==> src/rtl/aes_pkg.sv <==
// Shared AES constants, FSM state type and GF(2^8) helpers (polynomial 0x11B).
// Pure definitions: no latency and no flow control of their own.
package aes_pkg;
   localparam int NUM_COLS  = 4;
   localparam int NUM_ROWS  = 4;
   localparam int BYTE_W    = 8;
   localparam int COL_W     = NUM_ROWS * BYTE_W;
   localparam int STATE_W   = NUM_COLS * COL_W;
   localparam int COL_IDX_W = 2;
   localparam int ROW_IDX_W = 2;

   localparam logic [BYTE_W-1:0] GF_RED = 8'h1B;

   typedef enum logic [1:0] {
      ST_IDLE = 2'd0,
      ST_BUSY = 2'd1,
      ST_DONE = 2'd2
   } inv_mc_state_e;

   function automatic logic [BYTE_W-1:0] xtime(input logic [BYTE_W-1:0] a);
      return {a[BYTE_W-2:0], 1'b0} ^ (a[BYTE_W-1] ? GF_RED : 8'h00);
   endfunction

   function automatic logic [BYTE_W-1:0] gmul9(input logic [BYTE_W-1:0] a);
      return xtime(xtime(xtime(a))) ^ a;
   endfunction

   function automatic logic [BYTE_W-1:0] gmul11(input logic [BYTE_W-1:0] a);
      return xtime(xtime(xtime(a))) ^ xtime(a) ^ a;
   endfunction

   function automatic logic [BYTE_W-1:0] gmul13(input logic [BYTE_W-1:0] a);
      return xtime(xtime(xtime(a))) ^ xtime(xtime(a)) ^ a;
   endfunction

   function automatic logic [BYTE_W-1:0] gmul14(input logic [BYTE_W-1:0] a);
      return xtime(xtime(xtime(a))) ^ xtime(xtime(a)) ^ xtime(a);
   endfunction
endpackage

==> src/rtl/inv_mix_single_column.sv <==
// Combinational InvMixColumns on one 32-bit column (byte 0 in the MSBs).
// Zero latency; no handshake, the caller owns flow control.
module inv_mix_single_column
   import aes_pkg::*;
(
   input  logic [COL_W-1:0] i_col,
   output logic [COL_W-1:0] o_col
);
   logic [BYTE_W-1:0] w_a [NUM_ROWS];
   logic [BYTE_W-1:0] w_b [NUM_ROWS];

   for (genvar r = 0; r < NUM_ROWS; r++) begin : g_row
      assign w_a[r] = i_col[COL_W-1-BYTE_W*r -: BYTE_W];
      assign w_b[r] = gmul14(w_a[r])
                    ^ gmul11(w_a[(r+1) % NUM_ROWS])
                    ^ gmul13(w_a[(r+2) % NUM_ROWS])
                    ^ gmul9 (w_a[(r+3) % NUM_ROWS]);
      assign o_col[COL_W-1-BYTE_W*r -: BYTE_W] = w_b[r];
   end
endmodule

==> src/rtl/inv_mixcolumn_seq.sv <==
// Iterative InvMixColumns: COLS_PER_CYCLE columns per BUSY cycle, result valid 4/COLS_PER_CYCLE edges after accept.
// Accepts only in IDLE; holds the result in DONE until ready_i, so the output is stable under backpressure.
module inv_mixcolumn_seq
   import aes_pkg::*;
#(
   parameter int COLS_PER_CYCLE = 1
) (
   input  logic               clk_i,
   input  logic               rst_i,
   input  logic [STATE_W-1:0] inv_mixcolumn_i,
   input  logic               valid_i,
   output logic               ready_o,
   output logic [STATE_W-1:0] inv_mixcolumn_o,
   output logic               valid_o,
   input  logic               ready_i
);
   if (COLS_PER_CYCLE != 1 && COLS_PER_CYCLE != 2 && COLS_PER_CYCLE != 4) begin : g_bad_cols
      $error("inv_mixcolumn_seq: COLS_PER_CYCLE must be 1, 2 or 4");
   end

   // A step of 4 truncates to 0; harmless because that configuration leaves BUSY after one cycle.
   localparam logic [COL_IDX_W-1:0] CNT_STEP = COL_IDX_W'(COLS_PER_CYCLE);
   localparam logic [COL_IDX_W-1:0] CNT_LAST = COL_IDX_W'(NUM_COLS - COLS_PER_CYCLE);

   inv_mc_state_e                    r_state;
   inv_mc_state_e                    w_state_nxt;
   logic [NUM_COLS-1:0][COL_W-1:0]   r_work;
   logic [COL_IDX_W-1:0]             r_cnt;

   logic [COL_IDX_W-1:0] w_slot    [COLS_PER_CYCLE];
   logic [COL_W-1:0]     w_col_in  [COLS_PER_CYCLE];
   logic [COL_W-1:0]     w_col_out [COLS_PER_CYCLE];

   // Column c lives in packed slot NUM_COLS-1-c so that column 0 sits in the MSBs.
   for (genvar g = 0; g < COLS_PER_CYCLE; g++) begin : g_core
      assign w_slot[g]   = COL_IDX_W'(NUM_COLS - 1) - (r_cnt + COL_IDX_W'(g));
      assign w_col_in[g] = r_work[w_slot[g]];

      inv_mix_single_column u_core (
         .i_col (w_col_in[g]),
         .o_col (w_col_out[g])
      );
   end

   always_ff @(posedge clk_i or posedge rst_i) begin
      if (rst_i) begin
         r_state <= ST_IDLE;
      end else begin
         r_state <= w_state_nxt;
      end
   end

   always_comb begin
      w_state_nxt     = r_state;
      ready_o         = 1'b0;
      valid_o         = 1'b0;
      inv_mixcolumn_o = '0;
      case (r_state)
         ST_IDLE: begin
            ready_o = 1'b1;
            if (valid_i) w_state_nxt = ST_BUSY;
         end
         ST_BUSY: begin
            if (r_cnt == CNT_LAST) w_state_nxt = ST_DONE;
         end
         ST_DONE: begin
            valid_o         = 1'b1;
            inv_mixcolumn_o = r_work;
            if (ready_i) w_state_nxt = ST_IDLE;
         end
         default: w_state_nxt = ST_IDLE;
      endcase
   end

   always_ff @(posedge clk_i or posedge rst_i) begin
      if (rst_i) begin
         r_work <= '0;
         r_cnt  <= '0;
      end else begin
         case (r_state)
            ST_IDLE: begin
               if (valid_i) begin
                  r_work <= inv_mixcolumn_i;
                  r_cnt  <= '0;
               end
            end
            ST_BUSY: begin
               for (int g = 0; g < COLS_PER_CYCLE; g++) begin
                  r_work[w_slot[g]] <= w_col_out[g];
               end
               r_cnt <= r_cnt + CNT_STEP;
            end
            default: ;
         endcase
      end
   end
endmodule

==> config.mk <==
export PLATFORM = ihp-sg13g2
export DESIGN_NAME = inv_mixcolumn_seq
export DESIGN_NICKNAME = d
export VERILOG_FILES = /design/src/rtl/aes_pkg.sv /design/src/rtl/inv_mix_single_column.sv /design/src/rtl/inv_mixcolumn_seq.sv
export SDC_FILE = /design/constraint.sdc
export NUM_CORES = 1
export LEC_CHECK = 0
export BUFFER_PORTS_ARGS = -buffer_cell sg13g2_buf_2
export CAP_MARGIN = 40
export CORE_ASPECT_RATIO = 1.75
export CORE_MARGIN = 20
export CORE_UTILIZATION = 61
export CTS_BUF_LIST = sg13g2_buf_4
export DETAILED_ROUTE_END_ITERATION = 8
export PLACE_DENSITY = 0.95
export SLEW_MARGIN = 20
export SYNTH_ARGS = -nofsm -noshare
export SYNTH_HDL_FRONTEND = slang
export SYNTH_HIERARCHICAL = 1
export SYNTH_SLANG_ARGS = --single-unit
==> constraint.sdc <==
create_clock -name clk_i -period 5.3 [get_ports clk_i]
set_input_delay 0.265 -clock clk_i [delete_from_list [all_inputs] [get_ports clk_i]]
set_output_delay 0.265 -clock clk_i [all_outputs]
set_load 0.01 [all_outputs]
# Yosys cells after proc, flatten, opt, wreduce, memory -nomap -nowiden
# Cells that the tools add are included.
[totals] ff_bits=132 input_bits=132 elab_cells=97
[op_classes] add_sub_neg=2 order_cmp=2 n_eq_ne=6 n_mux=28 bitwise_logic=48 n_reduce_logical=5
[ops] cell="$xor 8x8->8" count=48
[ops] cell="$mux 128" count=2
[ops] cell="$pmux 128 s2" count=1
[ops] cell="$bwmux 128" count=1
[ops] cell="$bmux 32 s2" count=1
[ops] cell="$demux 32 s2" count=1
[ops] cell="$mux 32" count=2
[ops] cell="$mux 5" count=12
[ops] cell="$mux 2" count=4
[ops] cell="$ne 2x2->1 const B" count=3
[ops] cell="$pmux 2 s3" count=1
[ops] cell="$eq 2x2->1 const B" count=2
[ops] cell="$pmux 2 s2" count=1
[ops] cell="$lt 2x3->1 const B" count=1
[ops] cell="$reduce_and 3->1" count=1
[ops] cell="$add 2x1->2 const B" count=1
[ops] cell="$eq 2x1->1 const B" count=1
[ops] cell="$ge 2x1->1 const B" count=1
[ops] cell="$logic_not 2->1" count=1
[ops] cell="$mux 1" count=2
[ops] cell="$reduce_and 2->1" count=1
[ops] cell="$reduce_bool 2->1" count=1
[ops] cell="$sub 2x2->2 const A" count=1
[ops] cell="$logic_and 1x1->1" count=1

# Longest topological paths before layout
# Gate-level depths: netlist of run 1.
[depth] word_depth=16 depth_mapped=13 mapped_depth_nobuf=9

# Modules after synthesis
# Netlist of run 1, hierarchy kept.
[modules_own_cells] module="inv_mixcolumn_seq" instances=1 cells_per_inst=923 area_each_um2=14852.5 seq_area_each_um2=6466.5
[modules_own_cells] module="inv_mix_single_column" instances=1 cells_per_inst=212 area_each_um2=3055.4 seq_area_each_um2=0.0

# Worst setup path after synthesis of run 1
# No wires, ideal clock.
[synth_timing] path_type="flip-flop to flip-flop" start="register r_cnt[0]" end="register r_work[123] (netlist name)" setup_ps=138 t_arrival_ps=2089 path_slack_ps=3073 stages_incl_launch_ff=13 synth_period_minus_slack_ps=2227 path_cell_list="dfrbpq_1 > buf_8 > buf_8 > buf_2 > mux4_1 > xnor2_1 > xnor2_1 > xnor2_1 > xnor2_1 > xor2_1 > xnor2_1 > nor3_1 > a221oi_1"
[synth_lines] element="start: declaration" line_no="inv_mixcolumn_seq.sv:28" source="logic [COL_IDX_W-1:0] r_cnt;"
[synth_lines] element="start signal: assignment" line_no="inv_mixcolumn_seq.sv:91" source="r_cnt <= r_cnt + CNT_STEP;"
[synth_lines] element="end signal: assignment" line_no="inv_mixcolumn_seq.sv:83" source="r_work <= inv_mixcolumn_i;"
[synth_lines] element="end signal: indexed assignment" line_no="inv_mixcolumn_seq.sv:89" source="r_work[w_slot[g]] <= w_col_out[g];"
[synth_lines] element="end: declaration" line_no="inv_mixcolumn_seq.sv:27" source="logic [NUM_COLS-1:0][COL_W-1:0] r_work;"

==> impl_metrics.env, run 1 <==
export IMPL_outcome="complete, but fails checks"
export IMPL_violations="fanout limit"
export IMPL_synth_top_area_share_pct=36.1
export IMPL_nNetsFinal=1613
export IMPL_slowest_stage="buf_1"
export IMPL_critPathMaxStageDelay_ns=0.41
export IMPL_grt_usage_pct=14.4
export IMPL_initial_core_util_pct=62.2
export IMPL_viasPerCell=6.74
export IMPL_drtIter0Drc=1026
export IMPL_cts_hold_buffers=0
export IMPL_tritoncts_num_buffers=49
export IMPL_maxCapViolations=0
export IMPL_place_detailed_hpwl_um=39800
export IMPL_grt_antenna_before_repair=0
export IMPL_synth_area_top_cells="dfrbpq_1 36%, xnor2_1 15%, a221oi_1 10%, inv_1 7.9%, mux4_1 6.8%"
export IMPL_startpoint_type="flop"
export IMPL_gp_congestion=0.562
export IMPL_yosysTopAreaCell="dfrbpq_1"
export IMPL_rr_worst_depth=12
export IMPL_num_rows=59
export IMPL_nFillCells=1251
export IMPL_antennaDiodeCount=0
export IMPL_critical_path_most_common_cell="xnor2_1"
export IMPL_min_period_ns=3.28
export IMPL_ys_seq_area_share_pct=36.1
export IMPL_hold_path_depth=3
export IMPL_avgSynthCellArea_um2=15.8
export IMPL_finClkSkew_ns=0.0137
export IMPL_die_h_um=267
export IMPL_grt_pass1_wl_um=72300
export IMPL_min_period_over_period_pct=61.9
export IMPL_crit_fanout=8
export IMPL_path_class="flop to flop"
export IMPL_synth_seq_cells=132
export IMPL_syn_nets=1267
export IMPL_critPathTopFamily="XOR/XNOR gates"
export IMPL_cp_end_kind="flop"
export IMPL_syn_inst=1135
export IMPL_cts_root_buffer="buf_4"
export IMPL_clk_pin_slew_ns=0.04
export IMPL_cts_sinks=132
export IMPL_fmax_mhz=305
export IMPL_yosysWarnings=4
export IMPL_hold_violations=0
export IMPL_setup_viol=0
export IMPL_drt_wl_total_um=49500
export IMPL_drv_slew=0
export IMPL_synth_distinct_cells=24
export IMPL_setup_tns_ns=0
export IMPL_grt_pass1_vias=9548
export IMPL_tritoncts="built"
export IMPL_grt_overflow=0
export IMPL_firstDrtPassIters=5
export IMPL_n_tap_cell=0
export IMPL_timing_slew_headroom_pct=81.3
export IMPL_critPathRequiredTime_ns=5.53
export IMPL_cts_path_max_buffers=3
export IMPL_post_cts_setup_buffers=0
export IMPL_critical_path_buf_inv_count=3
export IMPL_dieArea_mm2=0.0452
export IMPL_portBuffers=261
export IMPL_die_w_um=170
export IMPL_grt_max_degree=17
export IMPL_vias=9999
export IMPL_drtAntennaViolNets=0
export IMPL_drv_fanout=1
export IMPL_wl_per_cell_um=33.4
export IMPL_crit_cells=12
export IMPL_drive_above_1_share_pct=21.0
export IMPL_hold_class="primary input to flop"
export IMPL_path_cells="buf_1, buf_1, buf_1, mux4_1, xnor2_1, xnor2_1, xnor2_1, xnor2_1, xor2_1, xnor2_1, nor3_1, a221oi_1"
export IMPL_netlist_area_mm2=0.0179
export IMPL_tightest_slew_ns=0.470
export IMPL_drcViolationCount=0
export IMPL_htree_levels=5
export IMPL_clk_latency_ns=0.39
export IMPL_ctsResizeCount=0
export IMPL_rsz0062_at_grt="false"
export IMPL_area_delta_synth_final_pct=14.8
export IMPL_core_mm2=0.0288
export IMPL_io_pins=262
export IMPL_arrival_ns=3.51
[cells in the mapped netlist, drive strengths merged]
master / n
and2: 130
a22oi: 4
nand2: 1
a221oi: 128
xnor2: 187
xor2: 19
inv: 259
a21o: 1
o21ai: 5
mux4: 32
nor2b: 4
nand2b: 4
nor3: 128
nor2: 3
or2: 1
a21oi: 1
dfrbpq: 132
buf: 96
[layout make-up]
cell class / count / area [µm²] / share of cell area, %
clock buffer: 49 / 711 / 3.46
sequential: 132 / 6470 / 31.5
timing repair buffer: 391 / 3310 / 16.1
clock inverter: 4 / 21.8 / 0.106
multi-input combinational: 648 / 8640 / 42.0
inverter: 259 / 1410 / 6.86
[per-layer routing]
layer   wire length, µm  up-vias  track usage, %  share of wire (%)
Metal1                -     4575               -                  -
Metal2            23400     4616            37.2                 47
Metal3            19300      791            19.4                 39
Metal4             6690       17            3.42                 14
Metal5               65        -               0               0.13
[worst paths after layout]
path	start	to	slack, ns
worst max-delay path	r_cnt[1]	r_work[59]	2.02
worst min-delay path	inv_mixcolumn_i[38]	r_work[38]	0.05
worst max register to register	r_cnt[1]	r_work[59]	2.02
worst min register to register	r_work[106]	r_work[106]	0.32
max in group asynchronous	rst_i	r_work[2]	4.07
min in group asynchronous	rst_i	r_work[115]	0.21
[registers in the layout, indices dropped and copies added (netlist names)]
name     count
r_cnt        2
r_work     128
r_state      2
[metrics by stage]
step	hold WS (ns)	instances	area, µm²	util [%]	worst slack (ns)
5_1_grt	0.00723	1483	20600	71.4	1.90
2_1_floorplan	0.288	1135	17900	-	2.57
3_3_place_gp	0.302	1430	19800	68.8	2.30
3_5_place_dp	0.308	1430	19800	68.8	2.11
4_1_cts	0.0369	1483	20600	71.4	2.08
6_report	0.0507	1483	20600	71.4	2.02
[cell families (layout without fill, tap and decap cells)]
kind of cell	Yosys count	count (layout)	synth area share (%)
buffers and inverters	355	703	15.7
AND/OR/NAND/NOR	271	271	13.7
XOR/XNOR	206	206	16.7
AO/OA/AOI/OAI	139	139	11.0
flip-flops	132	132	36.1
multiplexers	32	32	6.81
[worst min-delay path: stages]
cell and delay [ns]:
buf_2 0.06, inv_1 0.03, a221oi_1 0.06
[cell usage in the layout, fill, tap and decap left out, drive strengths merged, types with 3 or more instances in the layout]
master | Yosys | final
and2 | 130 | 130
nor2b | 4 | 4
buf | 96 | 440
a22oi | 4 | 4
o21ai | 5 | 5
mux4 | 32 | 32
nor3 | 128 | 128
xnor2 | 187 | 187
nor2 | 3 | 3
nand2b | 4 | 4
xor2 | 19 | 19
a221oi | 128 | 128
inv | 259 | 263
dfrbpq | 132 | 132
Power of run 1 is not shown: default switching activity piles up to over one toggle a cycle in this logic, so the estimate is an artifact.
==> inputs of run 2 (changes only) <==
--- a/config.mk
+++ b/config.mk
@@ -5,14 +5,15 @@
 export SDC_FILE = /design/constraint.sdc
 export NUM_CORES = 1
 export LEC_CHECK = 0
+export ABC_AREA = 1
 export BUFFER_PORTS_ARGS = -buffer_cell sg13g2_buf_2
 export CAP_MARGIN = 40
 export CORE_ASPECT_RATIO = 1.75
 export CORE_MARGIN = 20
-export CORE_UTILIZATION = 61
+export CORE_UTILIZATION = 53
 export CTS_BUF_LIST = sg13g2_buf_4
 export DETAILED_ROUTE_END_ITERATION = 8
-export PLACE_DENSITY = 0.95
+export PLACE_DENSITY = 0.9
 export SLEW_MARGIN = 20
 export SYNTH_ARGS = -nofsm -noshare
 export SYNTH_HDL_FRONTEND = slang
==> constraint.sdc (replaced) <==
create_clock -name clk_i -period 2.9 [get_ports clk_i]
set_input_delay 0.145 -clock clk_i [delete_from_list [all_inputs] [get_ports clk_i]]
set_output_delay 0.145 -clock clk_i [all_outputs]
set_load 0.01 [all_outputs]
==> impl_metrics.env, run 2 <==
export IMPL_slowest_stage="dfrbpq_1"
export IMPL_syn_inst=1659
export IMPL_viasPerCell=6.42
export IMPL_path_class="flop to flop"
export IMPL_synth_top_area_share_pct=29.2
export IMPL_critical_path_buf_inv_count=5
export IMPL_drive_above_1_share_pct=22.1
export IMPL_drt_wl_total_um=64300
export IMPL_timing_slew_headroom_pct=71.8
export IMPL_grt_overflow=0
export IMPL_min_period_ns=2.81
export IMPL_path_cells="inv_1, nor2_1, buf_8, buf_1, buf_1, a22oi_1, nand2_1, xnor2_1, buf_2, xnor2_1, nand2_1, nand2_1, nand2_1, nand2_1, nand2b_1, nand2_1, nand2b_1, nand2_1, nor2b_1, nand2_1, nand2_1, nand2_1, nand2_1"
export IMPL_outcome="complete, but fails checks"
export IMPL_synth_flop_cell="dfrbpq_1"
export IMPL_startpoint_type="flop"
export IMPL_tritoncts_num_buffers=49
export IMPL_firstDrtPassIters=7
export IMPL_drcViolationCount=0
export IMPL_nNetsFinal=2245
export IMPL_arrival_ns=3.09
export IMPL_layout_commonest_cell="nand2_1"
export IMPL_core_mm2=0.0408
export IMPL_setup_ws_ns=0.0910
export IMPL_final_cell_mix="559 x nand2_1, 288 x nor2b_1, 271 x buf_2"
export IMPL_tritoncts="built"
export IMPL_yosysTopAreaCell="dfrbpq_1"
export IMPL_min_period_over_period_pct=96.9
export IMPL_clk_latency_ns=0.41
export IMPL_synthMuxAreaShare_pct=0
export IMPL_hold_violations=0
export IMPL_largest_reg_flops=128
export IMPL_pre_cts_ws_ns=0.104
export IMPL_reg_top3="r_work x128, r_cnt x2, r_state x2"
export IMPL_netlist_area_mm2=0.0222
export IMPL_synth_compound_area_share_pct=7.48
export IMPL_place_detailed_hpwl_um=52200
export IMPL_die_w_um=195
export IMPL_critPathTopFamily="simple AND/OR/NAND/NOR gates"
export IMPL_final_util_pct=63.4
export IMPL_vias=13600
export IMPL_portBuffers=261
export IMPL_synth_xor_xnor_area_share_pct=15.1
export IMPL_synth_most_common_cell="nand2_1"
export IMPL_hold_path_depth=5
export IMPL_die_h_um=310
export IMPL_grt_pass1_vias=12800
export IMPL_largest_register="r_work"
export IMPL_synth_comb_area_leader="simple AND/OR/NAND/NOR gates"
export IMPL_wl_per_cell_um=30.4
export IMPL_synth_distinct_cells=26
export IMPL_grt_pass1_wl_um=94400
export IMPL_crit_cells=23
export IMPL_drv_slew=0
export IMPL_clk_pin_slew_ns=0.04
export IMPL_critical_path_most_common_cell="nand2_1"
export IMPL_critPathMaxStageDelay_ns=0.23
export IMPL_violations="fanout limit"
export IMPL_io_pins=262
export IMPL_synthSimpleGateAreaFrac_pct=38.7
export IMPL_cp_end_kind="flop"
export IMPL_grt_antenna_before_repair=0
export IMPL_syn_nets=1791
export IMPL_ys_seq_area_share_pct=29.2
export IMPL_htree_levels=5
export IMPL_critPathRequiredTime_ns=3.18
export IMPL_synth_area_top_cells="dfrbpq_1 29%, nand2_1 18%, xnor2_1 13%, nor2b_1 12%, nor3_2 4.4%"
export IMPL_crit_fanout=8
export IMPL_maxCapViolations=0
export IMPL_initial_core_util_pct=54.3
export IMPL_yosysWarnings=4
export IMPL_antennaDiodeCount=0
export IMPL_dieArea_mm2=0.0604
export IMPL_setup_viol=0
export IMPL_rr_worst_depth=23
export IMPL_drtAntennaViolNets=0
export IMPL_cts_root_buffer="buf_4"
export IMPL_area_delta_synth_final_pct=16.7
export IMPL_cts_path_max_buffers=3
export IMPL_avgSynthCellArea_um2=13.4
export IMPL_cts_sinks=132
export IMPL_grt_max_degree=17
export IMPL_grt_usage_pct=13.7
export IMPL_n_tap_cell=0
export IMPL_synth_seq_cells=132
export IMPL_num_rows=70
export IMPL_tightest_slew_ns=0.708
export IMPL_drtIter0Drc=1272
export IMPL_fmax_mhz=356
export IMPL_finClkSkew_ns=0.0218
export IMPL_hold_class="primary input to flop"
export IMPL_drv_fanout=1
export IMPL_gp_congestion=0.580
export IMPL_synth_top_cells_by_count="563 x nand2_1, 288 x nor2b_1, 203 x xnor2_1"
==> run 2: per-stage QoR <==
stage	hold WS (ns)	instances	area (µm²)	setup TNS [ns]
global placement	0.297	1995	24100	0
global route	0.000343	2115	25900	-0.0832
floorplan	0.227	1659	22200	0
detailed placement	0.305	1995	24100	0
CTS	0.00000483	2093	25600	0
finish	0.0199	2115	25900	0
==> run 2: cell families after synthesis <==
family          after synthesis
compound gates              134
xor+xnor                    230
buf+inv                     156
flops                       132
simple gates               1007
==> run 2: routing by layer <==
layer	global-route usage, %	vias up	routed length (µm)
Metal1	-	6232	-
Metal2	34.8	6216	28900
Metal3	19.0	1108	25800
Metal4	3.14	18	9510
Metal5	0.0457	-	102
==> run 2: layout make-up <==
cell class	instances	area, µm²
fillers	2037	14900
multi-input cells	1371	13600
flip-flops and latches	132	6470
repair buffers	525	4860
clock buffers	49	711
inverters	34	216
clock inverters	4	21.8
==> run 2: final timing paths <==
| path | startpoint | to | slack (ns) |
|---|---|---|---|
| max | r_cnt[1] | r_work[115] | 0.09 |
| min | inv_mixcolumn_i[9] | r_work[9] | 0.02 |
| max reg2reg | r_cnt[1] | r_work[115] | 0.09 |
| min reg2reg | r_work[114] | r_work[114] | 0.32 |
| max in group asynchronous | rst_i | r_work[101] | 1.88 |
| min in group asynchronous | rst_i | r_work[49] | 0.16 |
==> run 2: tightest hold or removal path: stages <==
cell	delay, ns
buf_2	0.06
nand2_1	0.04
nand2_1	0.06
nand2_1	0.04
nand2_1	0.04
==> run 2: timing repair <==
action,in CTS,in global routing
hold buffers,45,10
resized for setup,0,5
endpoints found under the hold margin,45,10
setup buffers,0,12
setup endpoints to repair,0,42
Power of run 2 is left out for the same reason.
==> inputs of run 3 (changes only) <==
--- a/config.mk
+++ b/config.mk
@@ -9,11 +9,11 @@
 export BUFFER_PORTS_ARGS = -buffer_cell sg13g2_buf_2
 export CAP_MARGIN = 40
 export CORE_ASPECT_RATIO = 1.75
-export CORE_MARGIN = 20
 export CORE_UTILIZATION = 53
 export CTS_BUF_LIST = sg13g2_buf_4
 export DETAILED_ROUTE_END_ITERATION = 8
 export PLACE_DENSITY = 0.9
+export RECOVER_POWER = 25
 export SLEW_MARGIN = 20
 export SYNTH_ARGS = -nofsm -noshare
 export SYNTH_HDL_FRONTEND = slang
==> impl_metrics.env, run 3 (synthesized netlist as in run 2, its figures left out) <==
export IMPL_viasPerCell=6.41
export IMPL_die_w_um=190
export IMPL_violations="fanout limit"
export IMPL_maxCapViolations=0
export IMPL_clk_pin_slew_ns=0.04
export IMPL_outcome="complete, but fails checks"
export IMPL_min_period_ns=2.85
export IMPL_drv_fanout=1
export IMPL_drive_above_1_share_pct=22.1
export IMPL_num_rows=71
export IMPL_grt_max_degree=17
export IMPL_largest_reg_flops=128
export IMPL_place_detailed_hpwl_um=51500
export IMPL_grt_usage_pct=14.4
export IMPL_setup_viol=0
export IMPL_drv_slew=0
export IMPL_grt_pass1_wl_um=94900
export IMPL_multi_input_comb_area_mm2=0.0136
export IMPL_clk_latency_ns=0.41
export IMPL_path_cells="inv_1, nor2_1, buf_1, buf_1, a22oi_1, nand2_1, xor2_1, inv_1, xnor2_1, xnor2_1, xnor2_1, xnor2_1, nor2b_1, nand2_1, nand2_1, nand2_1, nand2_1"
export IMPL_cts_root_buffer="buf_4"
export IMPL_nNetsFinal=2248
export IMPL_critPathRequiredTime_ns=3.18
export IMPL_fmax_mhz=351
export IMPL_core_mm2=0.0414
export IMPL_worst_hold_slack_ns=0.0132
export IMPL_cp_end_kind="flop"
export IMPL_slowest_stage="xor2_1"
export IMPL_portBuffers=261
export IMPL_gp_congestion=0.644
export IMPL_critPathMaxStageDelay_ns=0.28
export IMPL_dieArea_mm2=0.0579
export IMPL_drtIter0Drc=1350
export IMPL_cts_sinks=132
export IMPL_area_delta_synth_final_pct=16.4
export IMPL_layout_commonest_cell="nand2_1"
export IMPL_grt_overflow=0
export IMPL_drcViolationCount=0
export IMPL_die_h_um=305
export IMPL_nFillCells=2102
export IMPL_n_tap_cell=0
export IMPL_io_pins=262
export IMPL_antennaDiodeCount=0
export IMPL_min_period_over_period_pct=98.2
export IMPL_htree_levels=5
export IMPL_reg_top3="r_work x128, r_cnt x2, r_state x2"
export IMPL_tightest_slew_ns=0.823
export IMPL_finClkSkew_ns=0.0176
export IMPL_largest_register="r_work"
export IMPL_regArea_mm2=0.00647
export IMPL_crit_fanout=8
export IMPL_initial_core_util_pct=53.6
export IMPL_hold_violations=0
export IMPL_wl_metal3_um=25400
export IMPL_wl_metal4_um=9730
export IMPL_vias=13600
export IMPL_arrival_ns=3.13
export IMPL_path_class="flop to flop"
export IMPL_grt_pass1_vias=13000
export IMPL_drtAntennaViolNets=0
export IMPL_wl_per_cell_um=30.5
export IMPL_wl_metal2_um=29300
export IMPL_final_cell_mix="563 x nand2_1, 288 x nor2b_1, 279 x buf_2"
export IMPL_firstDrtPassIters=7
export IMPL_hold_class="primary input to flop"
export IMPL_drt_wl_total_um=64500
export IMPL_cts_path_max_buffers=3
export IMPL_startpoint_type="flop"
export IMPL_tritoncts_num_buffers=49
export IMPL_timing_slew_headroom_pct=67.2
export IMPL_tritoncts="built"
export IMPL_grt_antenna_before_repair=0
export IMPL_critical_path_most_common_cell="nand2_1"
-- run 3: path summary, 6_finish.rpt --
path	from	end	slack [ns]	cells past startpoint
worst min-delay path	inv_mixcolumn_i[20]	r_work[20]	0.01	5
worst max register to register	r_cnt[0]	r_work[101]	0.05	17
min in group asynchronous	rst_i	r_work[52]	0.30	3
worst min register to register	r_work[9]	r_work[9]	0.31	2
worst max-delay path	r_cnt[0]	r_work[101]	0.05	17
max in group asynchronous	rst_i	r_work[66]	1.93	5
-- run 3: area by class of cell --
cell class / count / area share [%]
repair buffers: 528 / 18.7
flip-flops and latches: 132 / 25.1
clock buffers: 49 / 2.76
multi-input cells: 1371 / 52.6
inverters: 34 / 0.837
clock inverters: 4 / 0.0844
-- run 3: critical path: cells and delay by family (launching register included) --
kind                      cells  cell delay (ns)
xor gates and xnor gates      5             1.14
and+or+nand+nor               7             0.69
buffers and inverters         4             0.58
DFF                           1             0.24
AOI/OAI and AO/OA             1             0.09
-- run 3: layer usage --
metal   GRT usage, %  part of all wire [%]
Metal5             0                  0.26
Metal4          4.71                    15
Metal3          19.6                    39
Metal2          35.7                    45
-- run 3: timing repair --
item	CTS	global route
gates resized for setup	0	3
setup buffers	0	25
endpoints found under the hold margin	46	2
hold buffers	46	2
endpoints found under the setup margin	0	44
-- run 3: metrics by stage --
| stage | std cells | worst slack (ns) | TNS, ns | utilization (%) | cell area (µm²) |
|---|---|---|---|---|---|
| 4_1_cts | 2091 | 0.0174 | 0 | 61.8 | 25600 |
| 6_report | 2118 | 0.0517 | 0 | 62.4 | 25800 |
| 2_1_floorplan | 1659 | 0.291 | 0 | - | 22200 |
| 5_1_grt | 2118 | -0.0735 | -0.335 | 62.4 | 25800 |
| 3_5_place_dp | 1992 | 0.0578 | 0 | 58.2 | 24100 |
| 3_3_place_gp | 1992 | 0.221 | 0 | 58.2 | 24100 |
Power of run 3 is left out for the same reason.
